### src/rtl/lcd_pkg.sv
// lcd_pkg: HD44780 command constants and sequencer state type shared by the text refresh front end.
package lcd_pkg;
    localparam logic [7:0] FUNC_SET  = 8'h38;
    localparam logic [7:0] DISP_ON   = 8'h0C;
    localparam logic [7:0] CLEAR     = 8'h01;
    localparam logic [7:0] ENTRY     = 8'h06;
    localparam logic [7:0] SET_DDRAM = 8'h80;
    localparam logic [7:0] ROW_BASE [4] = '{8'h00, 8'h40, 8'h14, 8'h54};
    localparam logic [7:0] INIT_CMD [4] = '{FUNC_SET, DISP_ON, CLEAR, ENTRY};

    typedef enum logic [2:0] {LOAD, WAIT, DELAY, NEXT, IDLE} seq_state_t;

    function automatic logic [7:0] row_cmd(input logic [1:0] r);
        return SET_DDRAM | ROW_BASE[r];
    endfunction
endpackage

### src/rtl/lcd_text_refresh_if.sv
// lcd_text_refresh_if: host write port into the character buffer.
interface lcd_text_refresh_if #(parameter int ADDR_W = 5);
    logic              wr;
    logic [ADDR_W-1:0] addr;
    logic [7:0]        data;
    modport master(output wr, addr, data);
    modport slave(input wr, addr, data);
endinterface

### src/rtl/LCD_Controller.sv
// LCD_Controller: single-byte HD44780 write engine; a rising iStart produces one LCD_EN pulse, then oDone.
module LCD_Controller #(
    parameter int CLK_Divide = 16
) (
    input  logic [7:0] iDATA,
    input  logic       iRS,
    input  logic       iStart,
    output logic       oDone,
    input  logic       iCLK,
    input  logic       iRST_N,
    output logic [7:0] LCD_DATA,
    output logic       LCD_RW,
    output logic       LCD_EN,
    output logic       LCD_RS
);
    logic [4:0] Cont;
    logic [1:0] ST;
    logic       preStart, mStart;

    assign LCD_DATA = iDATA;
    assign LCD_RW   = 1'b0;
    assign LCD_RS   = iRS;

    always_ff @(posedge iCLK or negedge iRST_N) begin
        if (!iRST_N) begin
            oDone    <= 1'b0;
            LCD_EN   <= 1'b0;
            preStart <= 1'b0;
            mStart   <= 1'b0;
            Cont     <= '0;
            ST       <= '0;
        end else begin
            preStart <= iStart;
            if ({preStart, iStart} == 2'b01) begin
                mStart <= 1'b1;
                oDone  <= 1'b0;
            end
            if (mStart) begin
                case (ST)
                    2'd0: ST <= 2'd1;
                    2'd1: begin
                        LCD_EN <= 1'b1;
                        ST     <= 2'd2;
                    end
                    2'd2: begin
                        if (Cont < 5'(CLK_Divide)) Cont <= Cont + 5'd1;
                        else ST <= 2'd3;
                    end
                    default: begin
                        LCD_EN <= 1'b0;
                        mStart <= 1'b0;
                        oDone  <= 1'b1;
                        Cont   <= '0;
                        ST     <= 2'd0;
                    end
                endcase
            end
        end
    end
endmodule

### src/rtl/lcd_char_buf.sv
// lcd_char_buf: character buffer with one write port and one combinational read port, reset to spaces.
module lcd_char_buf #(
    parameter int DEPTH  = 32,
    parameter int ADDR_W = 5
) (
    input  logic              iCLK,
    input  logic              iRST_N,
    input  logic              we,
    input  logic [ADDR_W-1:0] wr_addr,
    input  logic [7:0]        wr_data,
    input  logic [ADDR_W-1:0] rd_addr,
    output logic [7:0]        rd_data
);
    logic [7:0] mem [DEPTH];

    always_ff @(posedge iCLK or negedge iRST_N) begin
        if (!iRST_N) begin
            for (int i = 0; i < DEPTH; i++) mem[i] <= 8'h20;
        end else if (we) begin
            mem[wr_addr] <= wr_data;
        end
    end

    assign rd_data = mem[rd_addr];
endmodule

### src/rtl/lcd_text_refresh.sv
// lcd_text_refresh: runs the HD44780 init list, then redraws the ROWS x COLS buffer through LCD_Controller,
// either back to back or only after host writes have dirtied the buffer.
module lcd_text_refresh
    import lcd_pkg::*;
#(
    parameter int COLS       = 16,
    parameter int ROWS       = 2,
    parameter int DLY_CMD    = 262143,
    parameter int DLY_CHR    = 4095,
    parameter int REFRESH_EN = 1,
    parameter int ADDR_W     = $clog2(ROWS * COLS)
) (
    input  logic       iCLK,
    input  logic       iRST_N,
    lcd_text_refresh_if.slave host,
    output logic       oInit_Done,
    output logic       oFrame_Done,
    output logic       oBusy,
    output logic [7:0] LCD_DATA,
    output logic       LCD_RW,
    output logic       LCD_EN,
    output logic       LCD_RS
);
    localparam int LAST  = 4 + ROWS * (COLS + 1) - 1;
    localparam int IDX_W = $clog2(LAST + 1);
    localparam int DMAX  = DLY_CMD > DLY_CHR ? DLY_CMD : DLY_CHR;
    localparam int CNT_W = $clog2(DMAX + 1);
    localparam int COL_W = $clog2(COLS + 1);

    seq_state_t        state, nxt;
    logic [IDX_W-1:0]  idx;
    logic [1:0]        row;
    logic [COL_W-1:0]  col;
    logic [CNT_W-1:0]  cnt;
    logic [7:0]        data, rd_data, ld_data;
    logic [ADDR_W-1:0] rd_addr;
    logic              rs, ld_rs, start, start_d, dirty, init_done, ctrl_done;
    logic              is_init, row_end, last, d_last, wr_ok;

    assign wr_ok   = host.wr && {1'b0, host.addr} < (ADDR_W + 1)'(ROWS * COLS);
    assign is_init = idx < IDX_W'(4);
    assign row_end = col == COL_W'(COLS);
    assign last    = idx == IDX_W'(LAST);
    assign d_last  = cnt == CNT_W'(rs ? DLY_CHR - 1 : DLY_CMD - 1);
    assign rd_addr = ADDR_W'(int'(row) * COLS + int'(col) - 1);
    assign ld_data = is_init ? INIT_CMD[idx[1:0]] : col == '0 ? row_cmd(row) : rd_data;
    assign ld_rs   = !is_init && col != '0;

    lcd_char_buf #(.DEPTH(ROWS * COLS), .ADDR_W(ADDR_W)) u_buf (
        .iCLK, .iRST_N, .we(wr_ok), .wr_addr(host.addr), .wr_data(host.data), .rd_addr, .rd_data
    );

    LCD_Controller u_ctrl (
        .iDATA(data), .iRS(rs), .iStart(start), .oDone(ctrl_done), .iCLK, .iRST_N,
        .LCD_DATA, .LCD_RW, .LCD_EN, .LCD_RS
    );

    always_ff @(posedge iCLK or negedge iRST_N) begin
        if (!iRST_N) state <= LOAD;
        else state <= nxt;
    end

    // oDone stays high from the previous byte until the controller sees the new start edge,
    // so it is trusted only once start has been high for a full cycle.
    always_comb begin
        nxt = state;
        case (state)
            LOAD:    nxt = WAIT;
            WAIT:    nxt = ctrl_done && start_d ? DELAY : WAIT;
            DELAY:   nxt = d_last ? NEXT : DELAY;
            NEXT:    nxt = !last || REFRESH_EN != 0 || dirty ? LOAD : IDLE;
            IDLE:    nxt = dirty ? LOAD : IDLE;
            default: nxt = LOAD;
        endcase
        oBusy       = state != IDLE;
        oFrame_Done = state == NEXT && last;
        oInit_Done  = init_done || (state == NEXT && idx == IDX_W'(3));
    end

    always_ff @(posedge iCLK or negedge iRST_N) begin
        if (!iRST_N) begin
            idx       <= '0;
            row       <= '0;
            col       <= '0;
            cnt       <= '0;
            data      <= '0;
            rs        <= 1'b0;
            start     <= 1'b0;
            start_d   <= 1'b0;
            dirty     <= 1'b1;
            init_done <= 1'b0;
        end else begin
            start_d <= start;
            if (state == LOAD) begin
                data  <= ld_data;
                rs    <= ld_rs;
                start <= 1'b1;
            end
            if (state == WAIT && nxt == DELAY) start <= 1'b0;
            cnt <= state == DELAY && !d_last ? cnt + 1'b1 : '0;
            if (state == NEXT) begin
                idx <= last ? IDX_W'(4) : idx + 1'b1;
                if (idx == IDX_W'(3)) init_done <= 1'b1;
                if (!is_init) begin
                    col <= row_end ? '0 : col + 1'b1;
                    row <= !row_end ? row : row == 2'(ROWS - 1) ? 2'd0 : row + 2'd1;
                end
            end
            // a write landing on the same edge as the frame-start clear keeps the buffer dirty
            dirty <= wr_ok || (dirty && !(state == LOAD && idx == IDX_W'(4)));
        end
    end
endmodule

### src/flat_wrapper.sv
// flat-port wrapper written by rule: the top's interface ports become plain ports
module lcd_text_refresh_flat import lcd_pkg::*;
#(
    parameter int COLS       = 16,
    parameter int ROWS       = 2,
    parameter int DLY_CMD    = 262143,
    parameter int DLY_CHR    = 4095,
    parameter int REFRESH_EN = 1,
    parameter int ADDR_W     = $clog2(ROWS * COLS)
)
  (iCLK, iRST_N, oInit_Done, oFrame_Done, oBusy, LCD_DATA, LCD_RW, LCD_EN, LCD_RS, host_wr, host_addr, host_data);
  lcd_text_refresh_if #(.ADDR_W(ADDR_W)) host_i ();
  input  logic iCLK;
  input  logic iRST_N;
  output logic oInit_Done;
  output logic oFrame_Done;
  output logic oBusy;
  output logic [7:0] LCD_DATA;
  output logic LCD_RW;
  output logic LCD_EN;
  output logic LCD_RS;
  input wire logic [$bits(host_i.wr)-1:0] host_wr;
  input wire logic [$bits(host_i.addr)-1:0] host_addr;
  input wire logic [$bits(host_i.data)-1:0] host_data;
  assign host_i.wr = host_wr;
  assign host_i.addr = host_addr;
  assign host_i.data = host_data;
  lcd_text_refresh #(.COLS(COLS), .ROWS(ROWS), .DLY_CMD(DLY_CMD), .DLY_CHR(DLY_CHR), .REFRESH_EN(REFRESH_EN), .ADDR_W(ADDR_W)) u_core (.iCLK(iCLK), .iRST_N(iRST_N), .host(host_i), .oInit_Done(oInit_Done), .oFrame_Done(oFrame_Done), .oBusy(oBusy), .LCD_DATA(LCD_DATA), .LCD_RW(LCD_RW), .LCD_EN(LCD_EN), .LCD_RS(LCD_RS));
endmodule
### config.mk
export PLATFORM = asap7
export DESIGN_NAME = lcd_text_refresh_flat
export DESIGN_NICKNAME = d
export VERILOG_FILES = /design/src/rtl/lcd_pkg.sv /design/src/rtl/lcd_text_refresh_if.sv /design/src/rtl/LCD_Controller.sv /design/src/rtl/lcd_char_buf.sv /design/src/rtl/lcd_text_refresh.sv /design/src/flat_wrapper.sv
export SDC_FILE = /design/constraint.sdc
export NUM_CORES = 1
export LEC_CHECK = 0
export BUFFER_PORTS_ARGS = -buffer_cell BUFx3_ASAP7_75t_R
export CAP_MARGIN = 10
export CORE_ASPECT_RATIO = 1.75
export CORE_MARGIN = 1.5
export CORE_UTILIZATION = 60
export CORNER = BC
export CTS_CLUSTER_SIZE = 16
export DETAILED_ROUTE_END_ITERATION = 12
export PLACE_DENSITY = 0.81
export SLEW_MARGIN = 5
export SYNTH_ARGS = -nofsm -noshare
export SYNTH_HDL_FRONTEND = slang
export SYNTH_SLANG_ARGS = --single-unit
### constraint.sdc
# times in ps, capacitances in fF
create_clock -name iCLK -period 300 [get_ports iCLK]
set_input_delay 90 -clock iCLK [delete_from_list [all_inputs] [get_ports iCLK]]
set_output_delay 90 -clock iCLK [all_outputs]
set_load 3 [all_outputs]
Word-level counts from Yosys, hierarchy flattened
Cells that the tools add are included.
{"block": "word_totals", "regBits": 313, "latch_bits": 0, "mem_bits_rw": 0, "romBits": 0, "in_bits": 16, "output_inout_bits": 14, "elab_cells": 150, "memories": 0}
{"block": "classes", "add_sub_neg": 7, "multipliers": 0, "n_div": 0, "n_lt_le_gt_ge": 7, "n_eq_ne": 17, "n_shift": 0, "n_mux": 36, "bitwise_logic": 7, "reduce_logical": 28}
{"operator": "$bwmux 256", "n": 1}
{"operator": "$mux 8", "n": 7}
{"operator": "$bmux 8 s5", "n": 1}
{"operator": "$demux 8 s5", "n": 1}
{"operator": "$mux 18", "n": 2}
{"operator": "$bmux 8 s2", "n": 2}
{"operator": "$add 18x1->18 const B", "n": 1}
{"operator": "$eq 18x18->1", "n": 1}
{"operator": "$mux 7", "n": 2}
{"operator": "$ge 6x6->1 const B", "n": 2}
{"operator": "$not 5->6", "n": 2}
{"operator": "$pmux 3 s4", "n": 1}
{"operator": "$add 5x1->5 const B", "n": 2}
{"operator": "$mux 5", "n": 2}
{"operator": "$pmux 5 s2", "n": 1}
{"operator": "$eq 3x2->1 const B", "n": 3}
{"operator": "$logic_and 1x1->1", "n": 9}
{"operator": "$mux 1", "n": 9}
{"operator": "$reduce_and 2->1", "n": 4}
{"operator": "$add 6x1->6 const B", "n": 1}
{"operator": "$eq 2x1->1 const B", "n": 3}
{"operator": "$eq 6x2->1 const B", "n": 1}
{"operator": "$eq 6x3->1 const B", "n": 1}
{"operator": "$eq 6x6->1 const B", "n": 1}
{"operator": "30 further kinds", "n": 42}

Depth between registers and ports, before layout
Gate-level depths: netlist (run 1).
{"block": "depth", "word_depth": 8, "mapped_depth": 9, "mapped_depth_nobuf": 7}

By module
A second synthesis (run 1) with hierarchy kept.
{"block": "unflattened", "hier_cells": 1689, "area_unflattened_um2": 242.888}
{"module": "lcd_char_buf", "instances": 1, "cells_each": 1392, "area_each_um2": 197.399, "seq_area_each_um2": 97.044}
{"module": "lcd_text_refresh", "instances": 1, "cells_each": 235, "area_each_um2": 36.844, "seq_area_each_um2": 17.817}
{"module": "LCD_Controller", "instances": 1, "cells_each": 62, "area_each_um2": 8.646, "seq_area_each_um2": 4.170}

Worst setup path after synthesis (run 1)
OpenSTA, ideal clock, no wires.
{"block": "synth_timing", "path_type": "register -> register", "startpoint": "register u_core.cnt[0]", "endpoint": "register u_core.cnt[17]", "setup_time_ps": 14.5, "t_arrival_ps": 233.2, "required_ps": 285.5, "setup_slack_ps": 52.3, "stages_incl_launch_ff": 8, "n_path_buf": 0, "synth_period_minus_slack_ps": 247.7, "path_cell_list": "DFFASRHQNx1 -> OR5x1 -> OR3x2 -> OR2x6 -> OR3x2 -> OR2x2 -> XOR2x2 -> AND2x4"}
{"block": "synth_via", "elab_chain_len": 4, "elab_cells_between_ends": 5, "cone_classes": "add/sub: 1; eq/ne: 1; mux: 1; reduce/logical: 2"}
{"element": "start, declared", "line_no": "lcd_text_refresh.sv:34", "rtl": "logic [CNT_W-1:0] cnt;"}
{"element": "start signal, assigned", "line_no": "lcd_text_refresh.sv:100", "rtl": "cnt <= state == DELAY && !d_last ? cnt + 1'b1 : '0;"}
{"element": "parallel branches: the longest is 3 deep, another holds $add 18x1->18"}
{"element": "$mux 18 *", "line_no": "lcd_text_refresh.sv:100"}
Mark *: on every way between the ends.
A chain may end at the register's enable or synchronous reset.

Worst setup path after layout (run 1)
{"block": "layout_timing", "startpoint": "register u_core.state[2]", "endpoint": "output oInit_Done"}
{"block": "layout_via", "elab_chain_len": 3}
{"element": "start, declared", "line_no": "lcd_text_refresh.sv:30", "rtl": "seq_state_t state, nxt;"}
{"element": "start signal, assigned", "line_no": "lcd_text_refresh.sv:60", "rtl": "else state <= nxt;"}
{"element": "$eq 3x2->1", "line_no": "lcd_text_refresh.sv:77", "rtl": "oInit_Done = init_done || (state == NEXT && idx == IDX_W'(3));"}
{"element": "$logic_and 1x1->1", "line_no": "lcd_text_refresh.sv:77"}
{"element": "$logic_or 1x1->1", "line_no": "lcd_text_refresh.sv:77"}
{"element": "end, declared", "line_no": "flat_wrapper.sv:15", "rtl": "output logic oInit_Done;"}
Every way passes these cells.

==> impl_metrics.ini, run 1 <==
[yosys]
synth.avg_cell_area_um2 = 0.156
synthFlopType = DFFASRHQNx1
ys_seq_area_share_pct = 51.3
synthCells = 1481
synth_warnings = 1
yosys.area.top_type_share_pct = 51.3
synth_cell_types = 46
syn-cell-area_um2 = 231
yosysTopAreaCell = DFFASRHQNx1
synth_area_leaders = DFFASRHQNx1, NAND2x1, OA21x2, AO21x1, NOR2x1
async_flop_share_pct = 100
synth-seq-cells = 313

[finish]
areaGrowthSynthToFinish_pct = 11.9
stdcell_area_um2 = 259
diodes = 0
n_fill_cell = 1848
fin_nets = 1826
stdcell_count = 2000
drive_gt1_share_pct = 26.6
fin_util_pct = 68.2

[clocking]
root_buffer = BUFx8
h-tree-depth = 1
cts_tree = built
cts_buffers = 23
clk_pin_slew_ps = 12
clockBufferDepth = 3
clk_latency_ps = 73
clock_sinks = 313

[global_routing]
use_m2_pct = 25.7
grtUsagem4_pct = 1.69
grt_pass1_vias = 14100
grt_use_m3_pct = 29.5
grt.total_usage_pct = 12.4
grt_max_degree = 53
grt_busiest_layer = M3
grt_pass1_wl_um = 8170
grt.overflow.total = 0

[worst_setup_path]
crit_type = reg -> out
required_ps = 210
r2r-end = u_core.data[0]$_DFFE_PN0P_
rrSetupSlack_ps = 31
reg2regPathDepth = 8
timing.rr.start = u_core.col[1]$_DFFE_PN0P_
cp_max_fo = 4
cp-start-kind = flip-flop
arrival_ps = 206
worstSetupEndpointType = output pin

[timing]
finalCriticalPeriod_ps = 296
rsz0062_at_grt = yes
drv_slew = 0
slew_headroom_pct = 59.1
hold_violations = 0
setup_viol = 0
tightest_slew_ps = 131
finalCritPeriodShare_pct = 98.6
fmax_ghz = 3.38
whs_ps = 14.5
finClkSkew_ps = 9.31

[placement]
numPlacedInstances = 1964
dp_hpwl_um = 3760
globalplace.congestion = 0.618
io_buffers = 28
dpl_cell_area_um2 = 251

[routing]
drt-pass1-iter-count = 6
drc = 0
drt_iter0_markers = 500
drt_wl_total_um = 5460
vias_per_cell = 7.99
drt-wirelength-per-cell_um = 2.73
detail-route-antenna-nets = 0
dr_total_vias = 16000

[power_and_ir_drop]
power_mw = 4.01
max-vdd-ir-drop_uv = 7260
power.density_nw_per_um2 = 15500
p_leak_nw = 136

[hold_path]
hold_class = in -> async

[run]
cap_violations = 0

[floorplanning]
core_um2 = 380
io_pins = 30
die_area_um2 = 517
die_h_um = 29.0
start_util_pct = 60.9
rows = 95
die_w_um = 17.8

[outcome]
outcome = finished clean
[worst max path at each step]
stage	startpoint	endpoint	slack, ps
after detailed placement	u_core.col[1]$_DFFE_PN0P_	u_core.data[2]$_DFFE_PN0P_	36
after CTS	u_core.state[2]$_DFF_PN0_	oFrame_Done	2
after floorplan	u_core.cnt[0]$_DFF_PN0_	u_core.cnt[17]$_DFF_PN0_	52
final	u_core.state[2]$_DFF_PN0_	oInit_Done	4
after global placement	u_core.col[1]$_DFFE_PN0P_	u_core.data[2]$_DFFE_PN0P_	37
after global routing	u_core.state[2]$_DFF_PN0_	oInit_Done	-2
[logic make-up after synthesis]
logic type                Yosys count  synth area share (%)
xor gates and xnor gates           17                  1.18
AOI/OAI and AO/OA                 485                  23.1
buffers and inverters             145                  4.20
DFF                               313                  51.3
other                               2                0.0378
and+or+nand+nor                   519                  20.2
[report_power, final]
| group | switching, mW | leakage, nW | internal, mW | total [mW] |
|---|---|---|---|---|
| clock network | 0.564 | 7.19 | 0.663 | 1.23 |
| logic | 0.348 | 91.4 | 0.481 | 0.829 |
| registers | 0.217 | 37.7 | 1.74 | 1.95 |
| total | 1.13 | 136 | 2.88 | 4.01 |
[synth_stat cells (3+ instances only)]
cell type,n
AO21x1,166
OA222x2,17
AO22x1,11
AOI21x1,13
BUFx2,91
BUFx3,6
OR3x1,29
OR2x2,12
OA22x2,42
OR5x1,4
XNOR2x2,11
AND3x1,51
OA21x2,166
OA211x2,10
XOR2x2,6
OAI22x1,18
DFFASRHQNx1,313
OR3x4,5
OR4x1,9
AND4x1,8
NOR2x1,118
AND2x2,73
NAND2x1,197
AO221x1,14
OAI21x1,10
AO32x1,8
BUFx4f,3
AO222x2,3
OR3x2,3
INVx1,41
[worst max-delay path, stage by stage, from the launching register on]
cell and delay, ps:
DFFASRHQNx1 44, INVx1 10, OR4x2 33, OR2x2 21
OAI21x1 9, BUFx3 17
[through the flow]
step	setup TNS, ps	setup WS, ps
after floorplan	0	52.3
after global placement	0	37.3
after detailed placement	0	35.8
after CTS	0	1.73
after global routing	-1.74	-1.74
final	0	4.13
[final cells by class]
class	count	area (um^2)	share of cell area [%]
Timing Repair Buffer	94	8.98	3.47
Clock buffer	23	6.94	2.68
Tap cell	190	5.54	2.14
Tie cell	314	13.7	5.31
Multi-Input combinational cell	1021	103	39.7
Inverter	43	1.91	0.738
Clock inverter	2	0.248	0.0958
Sequential cell	313	119	45.9
[what timing repair did]
| action | in CTS | in global routing |
|---|---|---|
| pin swaps | 1 | 1 |
| gates resized for setup | 1 | 0 |
| cloned | 0 | 0 |
| setup buffers | 7 | 4 |
| hold buffers | 0 | 0 |
| endpoints found under the setup margin | 2 | 2 |
[placed cells by master (no fill, tap or decap), types with 42 or more instances in the layout]
cell / synthesis / routed
NAND2x1: 197 / 197
BUFx3: 6 / 81
AND3x1: 51 / 51
DFFASRHQNx1: 313 / 313
AO21x1: 166 / 166
OA22x2: 42 / 42
NOR2x1: 118 / 118
TIEHIx1: 1 / 313
OA21x2: 166 / 166
AND2x2: 73 / 73
[flip-flops by register name (all words and copies together) (netlist names)]
name,flops
u_core.cnt,18
u_core.col,5
u_core.data,8
u_core.dirty,1
u_core.idx,6
u_core.init_done,1
u_core.row,2
u_core.rs,1
u_core.start,1
u_core.start_d,1
u_core.state,3
u_core.u_buf.mem,256
u_core.u_ctrl.Cont,5
u_core.u_ctrl.LCD_EN,1
u_core.u_ctrl.ST,2
u_core.u_ctrl.mStart,1
u_core.u_ctrl.oDone,1
[metal layers]
layer	routed length [um]	vias up	part of all wire, %
M7	2	-	0.037
M6	0	2	0
M5	195	2	3.6
M4	616	127	11
M3	3070	1291	56
M2	1570	9106	29
M1	-	5457	-
(Power assumes the default switching activity.)
==> inputs of run 2 (changes only) <==
CELL_PAD_IN_SITES_DETAIL_PLACEMENT = 1   (was unset)
CELL_PAD_IN_SITES_GLOBAL_PLACEMENT = 1   (was unset)
CORE_UTILIZATION = 53   (was 60)
PLACE_DENSITY = 0.85   (was 0.81)
==> run 2 against run 1 <==
  * Utilization down 8.2 points
  * Count of clock-buffer cells in the layout unchanged
  * Worst hold slack better by 23 ps
  * Maximum frequency about the same
  * Critical path type unchanged
  * Highest routed layer is now M5
==> impl_metrics.ini, run 2 (synthesis gave the netlist of run 1 again) <==
[placement]
io_buffers = 28
globalplace.congestion = 0.626
dp_hpwl_um = 4050
dpl_cell_area_um2 = 250

[global_routing]
grt_pass1_vias = 15000
grt.overflow.total = 0
grt_pass1_wl_um = 8870
grt_max_degree = 54
grt.total_usage_pct = 12.3

[floorplanning]
io_pins = 30
die_w_um = 18.8
core_um2 = 430
rows = 101
die_area_um2 = 575
die_h_um = 30.6
start_util_pct = 53.8

[routing]
detail-route-antenna-nets = 0
drc = 0
drt-pass1-iter-count = 4
vias_per_cell = 7.94
drt_iter0_markers = 434
wl_m3_um = 3370
wl_m4_um = 530
drt-wirelength-per-cell_um = 2.95
drt_wl_total_um = 5900
drt-m2-wl_um = 1800
dr_total_vias = 15900

[timing]
hold_violations = 0
whs_ps = 37.2
setup_viol = 0
finalSetupTns_ps = 0
finClkSkew_ps = 7.50
finalCritPeriodShare_pct = 98.6
fmax_ghz = 3.38
slew_headroom_pct = 47.2
drv_slew = 0
tightest_slew_ps = 169
rsz0062_at_grt = yes
finalCriticalPeriod_ps = 296

[worst_setup_path]
cp_max_fo = 4
reg2regPathDepth = 8
required_ps = 210
cp-endpoint = oInit_Done
timing.rr.start = u_core.col[1]$_DFFE_PN0P_
r2r-end = u_core.data[1]$_DFFE_PN0P_
cp-start-kind = flip-flop
crit_start = u_core.state[2]$_DFF_PN0_
arrival_ps = 206
crit_type = reg -> out
worstSetupEndpointType = output pin
rrSetupSlack_ps = 25

[finish]
diodes = 0
multi_input_area_um2 = 103
drive_gt1_share_pct = 26.2
areaGrowthSynthToFinish_pct = 11.6
final_cell_mix = DFFASRHQNx1, TIEHIx1, NAND2x1
fin_nets = 1818
largest_register = u_core.u_buf.mem
largestRegisters = u_core.u_buf.mem (256), u_core.cnt (18), u_core.data (8)
stdcell_area_um2 = 258
register_area_um2 = 119
largest_reg_flops = 256
fin_util_pct = 60.0
n_fill_cell = 2910

[clocking]
clockBufferDepth = 3
cts_buffers = 23
root_buffer = BUFx8
hold_buffers = 0
clock_sinks = 313
cts_tree = built
clk_latency_ps = 71
h-tree-depth = 1
clk_pin_slew_ps = 11

[hold_path]
hold_class = in -> async

[run]
cap_violations = 0

[power_and_ir_drop]
power.share.clock_pct = 30.4
swShare_pct = 28.3
p_leak_nw = 135
seqPwrFrac_pct = 48.9
power.density_nw_per_um2 = 15500
combPwrFrac_pct = 20.7
p_sw_mw = 1.14
p_int_mw = 2.87
max-vdd-ir-drop_uv = 8230

[outcome]
outcome = finished clean
run 2: cell types whose count changed in the layout (fill, tap and decap cells not counted):
cell	before	now
BUFx3	81	76
BUFx6f	13	10
INVx8	1	0
run 2: repair_timing:
action	4_1_cts	5_1_grt
setup buffers	6	1
pin swaps	1	1
gates resized for setup	1	0
setup endpoints to repair	2	2
run 2: final cells by class:
type	count	share of cell area [%]
clock buffer	23	2.69
tie	314	5.32
sequential	313	46.0
timing repair buffer	86	3.14
inverter	43	0.740
clock inverter	1	0.0395
multi-input combinational	1021	39.8
tap	202	2.28
run 2: how the worst min path moves through the flow:
stage | slack, ps | endpoint
CTS | 32 | u_core.u_buf.mem[51]$_DFFE_PN0P_
finish | 37 | u_core.u_buf.mem[51]$_DFFE_PN0P_
global placement | 38 | u_core.dirty$_DFF_PN1_
global route | 35 | u_core.dirty$_DFF_PN1_
floorplan | 37 | u_core.dirty$_DFF_PN1_
detailed placement | 39 | u_core.dirty$_DFF_PN1_
run 2: per-stage QoR:
stage / setup WS (ps) / total power, mW / cells
2_1_floorplan: 52.3 / 2.65 / 1793
6_report: 4.19 / 4.01 / 2003
3_3_place_gp: 37.0 / 2.78 / 1972
3_5_place_dp: 32.7 / 2.80 / 1972
5_1_grt: -3.49 / 4.10 / 2003
4_1_cts: -0.845 / 4.00 / 2002
run 2: routing by layer:
| layer | global-route usage [%] | part of all wire [%] |
|---|---|---|
| M7 | 0 | 0 |
| M6 | 0 | 0 |
| M5 | 2.85 | 3.5 |
| M4 | 1.20 | 9.0 |
| M3 | 29.3 | 57 |
| M2 | 25.7 | 30 |
run 2: critical path, stage by stage, from the launching register on:
cell,delay [ps]
DFFASRHQNx1,45
INVx1,11
OR4x2,34
OR2x2,21
OAI21x1,9
BUFx3,17
run 2: power groups by stage:
stage	clock network [mW]	logic (mW)	registers, mW
after floorplan	0	0.706	1.94
after global routing	1.26	0.864	1.97
after detailed placement	0	0.819	1.98
after CTS	1.22	0.825	1.96
final	1.22	0.832	1.96
after global placement	0	0.804	1.98
